**src/rtl/arbitro_memoria_dados_if.sv**
```systemverilog
// Bus bundle for the data-memory arbiter: CPU port, external loader port, memory command port.
// The owner field exposes the previous-cycle owner for debug/coverage.
interface arbitro_memoria_dados_if #(
    parameter int ADDR_W = 8,
    parameter int DATA_W = 8
);
    logic              cpu_rd;
    logic              cpu_wr;
    logic [ADDR_W-1:0] cpu_addr;
    logic [DATA_W-1:0] cpu_wdata;
    logic              cpu_stall;
    logic              cpu_rvalid;
    logic [DATA_W-1:0] cpu_rdata;

    logic              ext_req;
    logic              ext_we;
    logic [ADDR_W-1:0] ext_addr;
    logic [DATA_W-1:0] ext_wdata;
    logic              ext_gnt;
    logic              ext_rvalid;
    logic [DATA_W-1:0] ext_rdata;

    logic              mem_rd;
    logic              mem_wr;
    logic [ADDR_W-1:0] mem_addr;
    logic [DATA_W-1:0] mem_wdata;
    logic [DATA_W-1:0] mem_rdata;

    logic [1:0]        owner;

    modport slave (
        input  cpu_rd, cpu_wr, cpu_addr, cpu_wdata,
        input  ext_req, ext_we, ext_addr, ext_wdata,
        input  mem_rdata,
        output cpu_stall, cpu_rvalid, cpu_rdata,
        output ext_gnt, ext_rvalid, ext_rdata,
        output mem_rd, mem_wr, mem_addr, mem_wdata,
        output owner
    );

    modport master (
        output cpu_rd, cpu_wr, cpu_addr, cpu_wdata,
        output ext_req, ext_we, ext_addr, ext_wdata,
        output mem_rdata,
        input  cpu_stall, cpu_rvalid, cpu_rdata,
        input  ext_gnt, ext_rvalid, ext_rdata,
        input  mem_rd, mem_wr, mem_addr, mem_wdata,
        input  owner
    );
endinterface

```
**src/rtl/arbitro_memoria_dados.sv**
```systemverilog
// Single-cycle arbiter between the CPU and an external port for a sync single-port data memory.
// Optional macro DMEM_ARB_ROUND_ROBIN_EN: alternate grants on contention instead of CPU priority.
module arbitro_memoria_dados #(
    parameter int ADDR_W   = 8,
    parameter int DATA_W   = 8,
    parameter int MAX_WAIT = 4
) (
    input  logic                   clk,
    input  logic                   reset,
    arbitro_memoria_dados_if.slave bus
);
    typedef enum logic [1:0] {ST_IDLE, ST_CPU, ST_EXT, ST_FORCED} owner_t;

    localparam logic [3:0] MAX_W = 4'(MAX_WAIT);

    owner_t            state_q, state_d;
    logic [3:0]        wait_cnt_q, wait_cnt_d;
    logic              cpu_pend_q, cpu_pend_d;
    logic              ext_pend_q, ext_pend_d;
    logic [DATA_W-1:0] cpu_rdata_q, cpu_rdata_d;
    logic [DATA_W-1:0] ext_rdata_q, ext_rdata_d;
    logic              cpu_req, forced, cpu_gnt, ext_gnt;

`ifdef DMEM_ARB_ROUND_ROBIN_EN
    logic              last_owner_q, last_owner_d;   // 0 = CPU, 1 = ext
`endif

    always_comb begin
        cpu_req = bus.cpu_rd | bus.cpu_wr;
        forced  = ~reset & bus.ext_req & (wait_cnt_q == MAX_W);
`ifdef DMEM_ARB_ROUND_ROBIN_EN
        if (forced) begin
            cpu_gnt = 1'b0;
        end else if (cpu_req & bus.ext_req) begin
            cpu_gnt = ~reset & last_owner_q;
        end else begin
            cpu_gnt = ~reset & cpu_req;
        end
`else
        cpu_gnt = ~reset & ~forced & cpu_req;
`endif
        ext_gnt = ~reset & ~cpu_gnt & bus.ext_req;

        bus.mem_rd    = 1'b0;
        bus.mem_wr    = 1'b0;
        bus.mem_addr  = '0;
        bus.mem_wdata = '0;
        if (cpu_gnt) begin
            // write wins when both strobes are raised
            bus.mem_rd    = bus.cpu_rd & ~bus.cpu_wr;
            bus.mem_wr    = bus.cpu_wr;
            bus.mem_addr  = bus.cpu_addr;
            bus.mem_wdata = bus.cpu_wdata;
        end else if (ext_gnt) begin
            bus.mem_rd    = ~bus.ext_we;
            bus.mem_wr    = bus.ext_we;
            bus.mem_addr  = bus.ext_addr;
            bus.mem_wdata = bus.ext_wdata;
        end

        bus.ext_gnt   = ext_gnt;
        bus.cpu_stall = ~reset & cpu_req & ~cpu_gnt;

        cpu_pend_d  = cpu_gnt & bus.cpu_rd & ~bus.cpu_wr;
        ext_pend_d  = ext_gnt & ~bus.ext_we;
        cpu_rdata_d = cpu_pend_q ? bus.mem_rdata : cpu_rdata_q;
        ext_rdata_d = ext_pend_q ? bus.mem_rdata : ext_rdata_q;

        bus.cpu_rvalid = cpu_pend_q;
        bus.ext_rvalid = ext_pend_q;
        bus.cpu_rdata  = cpu_rdata_d;
        bus.ext_rdata  = ext_rdata_d;

        if (~bus.ext_req | ext_gnt) begin
            wait_cnt_d = '0;
        end else if (wait_cnt_q != MAX_W) begin
            wait_cnt_d = wait_cnt_q + 4'd1;
        end else begin
            wait_cnt_d = wait_cnt_q;
        end

        if (forced)       state_d = ST_FORCED;
        else if (cpu_gnt) state_d = ST_CPU;
        else if (ext_gnt) state_d = ST_EXT;
        else              state_d = ST_IDLE;
        bus.owner = state_q;

`ifdef DMEM_ARB_ROUND_ROBIN_EN
        if (cpu_gnt)      last_owner_d = 1'b0;
        else if (ext_gnt) last_owner_d = 1'b1;
        else              last_owner_d = last_owner_q;
`endif
    end

    always_ff @(posedge clk or posedge reset) begin
        if (reset) begin
            state_q     <= ST_IDLE;
            wait_cnt_q  <= '0;
            cpu_pend_q  <= 1'b0;
            ext_pend_q  <= 1'b0;
            cpu_rdata_q <= '0;
            ext_rdata_q <= '0;
        end else begin
            state_q     <= state_d;
            wait_cnt_q  <= wait_cnt_d;
            cpu_pend_q  <= cpu_pend_d;
            ext_pend_q  <= ext_pend_d;
            cpu_rdata_q <= cpu_rdata_d;
            ext_rdata_q <= ext_rdata_d;
        end
    end

`ifdef DMEM_ARB_ROUND_ROBIN_EN
    always_ff @(posedge clk or posedge reset) begin
        if (reset) last_owner_q <= 1'b0;
        else       last_owner_q <= last_owner_d;
    end
`endif
endmodule

```
**src/flat_wrapper.sv**
```systemverilog
// flat-port wrapper written by rule: the top's interface ports become plain ports
module arbitro_memoria_dados_flat 
#(
    parameter int ADDR_W   = 8,
    parameter int DATA_W   = 8,
    parameter int MAX_WAIT = 4
)
  (clk, reset, bus_cpu_rd, bus_cpu_wr, bus_cpu_addr, bus_cpu_wdata, bus_ext_req, bus_ext_we, bus_ext_addr, bus_ext_wdata, bus_mem_rdata, bus_cpu_stall, bus_cpu_rvalid, bus_cpu_rdata, bus_ext_gnt, bus_ext_rvalid, bus_ext_rdata, bus_mem_rd, bus_mem_wr, bus_mem_addr, bus_mem_wdata, bus_owner);
  arbitro_memoria_dados_if #(.ADDR_W(ADDR_W), .DATA_W(DATA_W)) bus_i ();
  input  logic clk;
  input  logic reset;
  input wire logic [$bits(bus_i.cpu_rd)-1:0] bus_cpu_rd;
  input wire logic [$bits(bus_i.cpu_wr)-1:0] bus_cpu_wr;
  input wire logic [$bits(bus_i.cpu_addr)-1:0] bus_cpu_addr;
  input wire logic [$bits(bus_i.cpu_wdata)-1:0] bus_cpu_wdata;
  input wire logic [$bits(bus_i.ext_req)-1:0] bus_ext_req;
  input wire logic [$bits(bus_i.ext_we)-1:0] bus_ext_we;
  input wire logic [$bits(bus_i.ext_addr)-1:0] bus_ext_addr;
  input wire logic [$bits(bus_i.ext_wdata)-1:0] bus_ext_wdata;
  input wire logic [$bits(bus_i.mem_rdata)-1:0] bus_mem_rdata;
  output wire logic [$bits(bus_i.cpu_stall)-1:0] bus_cpu_stall;
  output wire logic [$bits(bus_i.cpu_rvalid)-1:0] bus_cpu_rvalid;
  output wire logic [$bits(bus_i.cpu_rdata)-1:0] bus_cpu_rdata;
  output wire logic [$bits(bus_i.ext_gnt)-1:0] bus_ext_gnt;
  output wire logic [$bits(bus_i.ext_rvalid)-1:0] bus_ext_rvalid;
  output wire logic [$bits(bus_i.ext_rdata)-1:0] bus_ext_rdata;
  output wire logic [$bits(bus_i.mem_rd)-1:0] bus_mem_rd;
  output wire logic [$bits(bus_i.mem_wr)-1:0] bus_mem_wr;
  output wire logic [$bits(bus_i.mem_addr)-1:0] bus_mem_addr;
  output wire logic [$bits(bus_i.mem_wdata)-1:0] bus_mem_wdata;
  output wire logic [$bits(bus_i.owner)-1:0] bus_owner;
  assign bus_i.cpu_rd = bus_cpu_rd;
  assign bus_i.cpu_wr = bus_cpu_wr;
  assign bus_i.cpu_addr = bus_cpu_addr;
  assign bus_i.cpu_wdata = bus_cpu_wdata;
  assign bus_i.ext_req = bus_ext_req;
  assign bus_i.ext_we = bus_ext_we;
  assign bus_i.ext_addr = bus_ext_addr;
  assign bus_i.ext_wdata = bus_ext_wdata;
  assign bus_i.mem_rdata = bus_mem_rdata;
  assign bus_cpu_stall = bus_i.cpu_stall;
  assign bus_cpu_rvalid = bus_i.cpu_rvalid;
  assign bus_cpu_rdata = bus_i.cpu_rdata;
  assign bus_ext_gnt = bus_i.ext_gnt;
  assign bus_ext_rvalid = bus_i.ext_rvalid;
  assign bus_ext_rdata = bus_i.ext_rdata;
  assign bus_mem_rd = bus_i.mem_rd;
  assign bus_mem_wr = bus_i.mem_wr;
  assign bus_mem_addr = bus_i.mem_addr;
  assign bus_mem_wdata = bus_i.mem_wdata;
  assign bus_owner = bus_i.owner;
  arbitro_memoria_dados #(.ADDR_W(ADDR_W), .DATA_W(DATA_W), .MAX_WAIT(MAX_WAIT)) u_core (.clk(clk), .reset(reset), .bus(bus_i));
endmodule
```
**config.mk**
```make
export PLATFORM = ihp-sg13g2
export DESIGN_NAME = arbitro_memoria_dados_flat
export DESIGN_NICKNAME = d
export VERILOG_FILES = /design/src/rtl/arbitro_memoria_dados_if.sv /design/src/rtl/arbitro_memoria_dados.sv /design/src/flat_wrapper.sv
export SDC_FILE = /design/constraint.sdc
export NUM_CORES = 1
export LEC_CHECK = 0
export BUFFER_PORTS_ARGS = -buffer_cell sg13g2_buf_1
export CELL_PAD_IN_SITES_DETAIL_PLACEMENT = 1
export CELL_PAD_IN_SITES_GLOBAL_PLACEMENT = 2
export CORE_MARGIN = 20
export CORE_UTILIZATION = 29
export CTS_BUF_LIST = sg13g2_buf_2 sg13g2_buf_4 sg13g2_buf_8
export CTS_CLUSTER_DIAMETER = 150
export DETAILED_ROUTE_END_ITERATION = 12
export GPL_TIMING_DRIVEN = 1
export PLACE_DENSITY_LB_ADDON = 0.1
export SYNTH_ARGS = -nofsm -noshare
export SYNTH_HDL_FRONTEND = slang
export SYNTH_SLANG_ARGS = --single-unit
```
**constraint.sdc**
```tcl
create_clock -name clk -period 2.2 [get_ports clk]
set_input_delay 0.44 -clock clk [delete_from_list [all_inputs] [get_ports clk]]
set_output_delay 0.44 -clock clk [all_outputs]
set_load 0.03 [all_outputs]
```
; ---- After elaboration in Yosys (flattened, before gate mapping)
; Index checks and enable logic that the tools add are counted.
[totals]
latchBits = 0
in_bits = 46
register_bits = 24
ram_bits = 0
romBits = 0
memories = 0
[classes]
eq_ne = 2
div = 0
order_cmp = 0
muxes = 15
reduce_logical = 1
n_shift = 0
bitwise_logic = 20
n_mul = 0
n_addsub = 1
[op_table]
columns = cell, count
row1 = two-way mux 8 bit, 6
row2 = AND 1 bit, 12
row3 = two-way mux 4 bit, 2
row4 = two-way mux 2 bit, 3
row5 = inverter 1 bit, 6
row6 = adder 4 x 1 -> 4 bit (second input constant), 1
row7 = equality test 4 x 3 -> 1 bit (second input constant), 1
row8 = two-way mux 1 bit, 4
row9 = inequality test 4 x 3 -> 1 bit (second input constant), 1
row10 = bitwise OR 1 bit, 2
row11 = nonzero test 2 bit, 1

; ---- Longest topological paths before layout
[logic_depth]
depth_word = 12
depth_mapped = 6
depth_no_buf = 4

; ---- Worst setup path before layout
; OpenSTA, ideal clock, no wires.
[synth_timing]
path_kind = input port to output port
from = input port reset
to = output port bus_mem_wr
setup_slack_ps = 529
cell_stages = 3
required_time_ps = 1760
arrival_time_ps = 1231
cell_sequence = inv_1 > nand2_1 > o21ai_1
[synth_via]
elab_chain_len = 11
[synth_lines]
columns = element, line
row1 = from (decl), flat_wrapper.sv:11  ; input logic reset;
row2 = inverter 1 bit (*), "arbitro_memoria_dados.sv:30, arbitro_memoria_dados.sv:40, arbitro_memoria_dados.sv:42"
row3 = AND 1 bit (2 in series), arbitro_memoria_dados.sv:30  ; forced = ~reset & bus.ext_req & (wait_cnt_q == MAX_W);
row4 = inverter 1 bit, arbitro_memoria_dados.sv:40  ; cpu_gnt = ~reset & ~forced & cpu_req;
row5 = AND 1 bit (2 in series), arbitro_memoria_dados.sv:40
row6 = inverter 1 bit, arbitro_memoria_dados.sv:42  ; ext_gnt = ~reset & ~cpu_gnt & bus.ext_req;
row7 = AND 1 bit (2 in series), arbitro_memoria_dados.sv:42
row8 = two-way mux 1 bit, arbitro_memoria_dados.sv:54  ; end else if (ext_gnt) begin
row9 = two-way mux 1 bit (*), arbitro_memoria_dados.sv:48  ; if (cpu_gnt) begin
row10 = to (decl), flat_wrapper.sv:28  ; output wire logic [$bits(bus_i.mem_wr)-1:0] bus_mem_wr;
; Every way passes the cells marked *; elsewhere a longest branch is shown, timed or not.

; ---- Worst setup path after layout
[layout_timing]
from = input port bus_cpu_wr
to = output port bus_mem_addr[1]
[layout_via]
elab_chain_len = 7
[layout_lines]
columns = element, line
row1 = from (decl), flat_wrapper.sv:13  ; input wire logic [$bits(bus_i.cpu_wr)-1:0] bus_cpu_wr;
row2 = bitwise OR 1 bit (*), arbitro_memoria_dados.sv:29  ; cpu_req = bus.cpu_rd | bus.cpu_wr;
row3 = AND 1 bit (*), arbitro_memoria_dados.sv:40
row4 = inverter 1 bit, arbitro_memoria_dados.sv:42
row5 = AND 1 bit (2 in series), arbitro_memoria_dados.sv:42
row6 = two-way mux 8 bit, arbitro_memoria_dados.sv:54
row7 = two-way mux 8 bit (*), arbitro_memoria_dados.sv:48
row8 = to (decl), flat_wrapper.sv:29  ; output wire logic [$bits(bus_i.mem_addr)-1:0] bus_mem_addr;
; Marked as above.

==> key figures <==
Outcome
  – Run status: finished clean

Yosys
  – Synthesis warning total: 1
  – Most numerous cell in the Yosys netlist: o21ai_1
  – Commonest cells in the netlist: 36 x o21ai_1, 24 x dfrbpq_1, 18 x inv_1
  – Top cell type's share of synthesized area: 52.1%
  – Netlist cell types: 20
  – Register area share after synthesis: 52.1%
  – Top FF cell, synth: dfrbpq_1
  – Top cells by area, synth: dfrbpq_1 52%, o21ai_1 14%, mux2_1 13%
  – Yosys top cell by area: dfrbpq_1
  – Syn avg cell area: 17.2 sq um
  – Synth Instances: 131
  – Cell Area, Synth: 0.00226 sq mm
  – Seq cells post-synth: 24
  – Mapped Nets: 177

Setup path
  – CP cell instances: buf_1 -> nor2_1 -> nor2b_1 -> buf_1 -> o21ai_1 -> o21ai_1 -> buf_1
  – Crit path depth: 7
  – Launch point of the critical path: bus_cpu_wr
  – Family with the most delay on the worst path: simple AND/OR/NAND/NOR gates
  – CP bufs+invs: 3
  – Reg2Reg Setup Slack: 1270 ps
  – CP max-delay cell: nor2b_1
  – Critical Path Sink Type: output port
  – Required time of the critical path: 1760 ps
  – R2R depth: 4
  – Max incr delay on CP: 370 ps
  – Worst r2r src: u_core.wait_cnt_q[2]
  – Setup CP Type: in -> out
  – Critical path fanouts, max: 8
  – Worst setup endpoint: bus_mem_addr[1]
  – Reg-to-reg endpoint: u_core.bus.owner[0]
  – CP startpoint kind: input pin
  – Most used cell, CP: buf_1
  – Arr. time, crit path: 1550 ps

STA
  – Worst-Margin Slew: 371 ps
  – RSZ-0062 raised after global routing: false
  – Fmax: 502 MHz
  – Max Slew Vio Count: 0
  – Period utilisation layout: 90.5%
  – Slew headroom: 85.2%
  – Max-fanout violation count: 0
  – Hold_ws: 327 ps
  – Setup tns final: 0 ps
  – Setup violators final: 0
  – Crit path time final: 1990 ps
  – Worst Skew: 3.01 ps
  – Final Hold Vio Count: 0

Clock network
  – TritonCTS clock tree: done
  – Root Buffer: buf_4
  – Skew-Pair Late Insertion Delay: 190 ps
  – Clock transition at path regs: 40 ps
  – Clk sink count: 24
  – # Post-CTS Setup Buffers: 0
  – Clock buffer count from CTS: 5
  – Htree depth: 2
  – Number of gates resized after cts: 0
  – Maximum buffer depth of the clock tree: 2
  – Hold buffers post-CTS: 0

Pwr
  – LEAKAGE: 257 nW
  – Reg power frac: 62.1%
  – P_sw: 0.000266 W
  – Peak supply drop: 1.26 mV
  – Clock network power share: 15.6%
  – P_int: 0.000846 W
  – Net Sw Frac: 23.9%
  – Portion of total power attributed to combinational logic: 22.3%
  – Pwr/cell area: 372 mW/mm^2

Detailed routing
  – Drt first pass iters: 4
  – DR vias/cell: 5.38
  – DRT Wirelength: 6370 um
  – Vias: 1211
  – # DRC: 0
  – Routed WL per cell: 28.3 um
  – Antenna-violating nets left: 0
  – Initial drt markers: 43

Placement
  – Placed cells: 220
  – Detailed placement HPWL: 5510 um
  – Gpl congestion: 0.581
  – # port buffers: 85

Hold path
  – Worst min path class: reg -> reg
  – Hold Path Stages: 1

GRT
  – Largest net degree at the start of global routing: 9
  – GR Overflow Total: 0
  – Total track usage: 5.39%
  – Vias in the first global route: 1394
  – First-pass GRT wire length: 9600 um
  – Initial antenna violation count: 0

Cells and area
  – Share of layout cells above drive strength 1: 4.00%
  – Nets: 273
  – Post-layout util: 40.9%
  – Inserted Diodes: 0
  – Final std cells w/o fill: 225
  – Area growth syn-to-layout: 32.4%

Floorplan
  – Die width: 128 um
  – Core area: 0.00730 sq mm
  – Num rows: 22
  – Die Footprint: 0.0164 sq mm
  – Die Ht: 128 um
  – Initial Util: 30.9%
  – # IOs: 86
  – Tapcells: 0

Run
  – Max-capacitance violation count: 0
[sequential cells by signal (all words and copies together), names as in the netlist]
register	cells
u_core.bus.owner	2
u_core.bus.ext_rvalid	1
u_core.ext_rdata_q	8
u_core.wait_cnt_q	4
u_core.cpu_rdata_q	8
u_core.bus.cpu_rvalid	1
[placed cells by master (no fill, tap or decap), types with 2 or more instances in the layout]
| master | n |
|---|---|
| buf_1 | 94 |
| mux2_1 | 16 |
| nor2b_1 | 3 |
| nor2_1 | 5 |
| dfrbpq_1 | 24 |
| nor3_1 | 2 |
| a21oi_1 | 3 |
| or2_1 | 3 |
| nand2_1 | 2 |
| buf_8 | 2 |
| inv_1 | 18 |
| nand2b_1 | 4 |
| buf_4 | 5 |
| a21o_1 | 2 |
| o21ai_1 | 36 |
[cell families after synthesis]
group / after synthesis / share of synthesized area, %
xor gates and xnor gates: 2 / 1.29
buffers and inverters: 26 / 7.88
muxes: 16 / 12.9
and+or+nand+nor: 22 / 9.01
AOI/OAI and AO/OA: 41 / 16.8
DFF: 24 / 52.1
[routing by layer]
metal | routed length (um) | global-route usage (%) | up-vias | share of wire, %
Metal1 | - | - | 643 | -
Metal2 | 3410 | 13.2 | 564 | 54
Metal3 | 2950 | 8.88 | 4 | 46
Metal4 | 4 | 0 | 0 | 0.063
Metal5 | 0 | 0 | - | 0
[how the worst min path moves through the flow]
stage,start,end
floorplan,u_core.wait_cnt_q[0],u_core.wait_cnt_q[2]
global placement,u_core.cpu_rdata_q[6],u_core.cpu_rdata_q[6]
detailed placement,u_core.ext_rdata_q[4],u_core.ext_rdata_q[4]
CTS,u_core.ext_rdata_q[4],u_core.ext_rdata_q[4]
global route,u_core.ext_rdata_q[0],u_core.ext_rdata_q[0]
finish,u_core.ext_rdata_q[3],u_core.ext_rdata_q[3]
[power by group through the flow]
stage               logic, W  registers (W)  clock network (W)
floorplan           0.000164       0.000695                  0
global placement    0.000247       0.000696                  0
detailed placement  0.000251       0.000699                  0
CTS                 0.000254       0.000691           0.000178
global route        0.000270       0.000694           0.000193
finish              0.000248       0.000691           0.000173
[cell type report]
type	count	area, sq um
Inverter	18	98.0
Fill cell	551	4320
Multi-Input combinational cell	81	902
Sequential cell	24	1180
Clock buffer	5	72.6
Timing Repair Buffer	97	738
[worst reg2reg max path, stage by stage, from the launching register on]
cell and delay (ps):
dfrbpq_1 250, nand2b_1 100, nor4_2 190, buf_1 180
or2_1 100
[stage by stage]
stage               power [W]  setup slack, ps  cell area [sq um]
finish                0.00111              209               2990
global route          0.00116             97.3               2990
CTS                   0.00112              208               2990
detailed placement   0.000951              217               2910
global placement     0.000943              237               2910
floorplan            0.000859              529               2260
No activity file was read; power rests on OpenSTA's default activity.
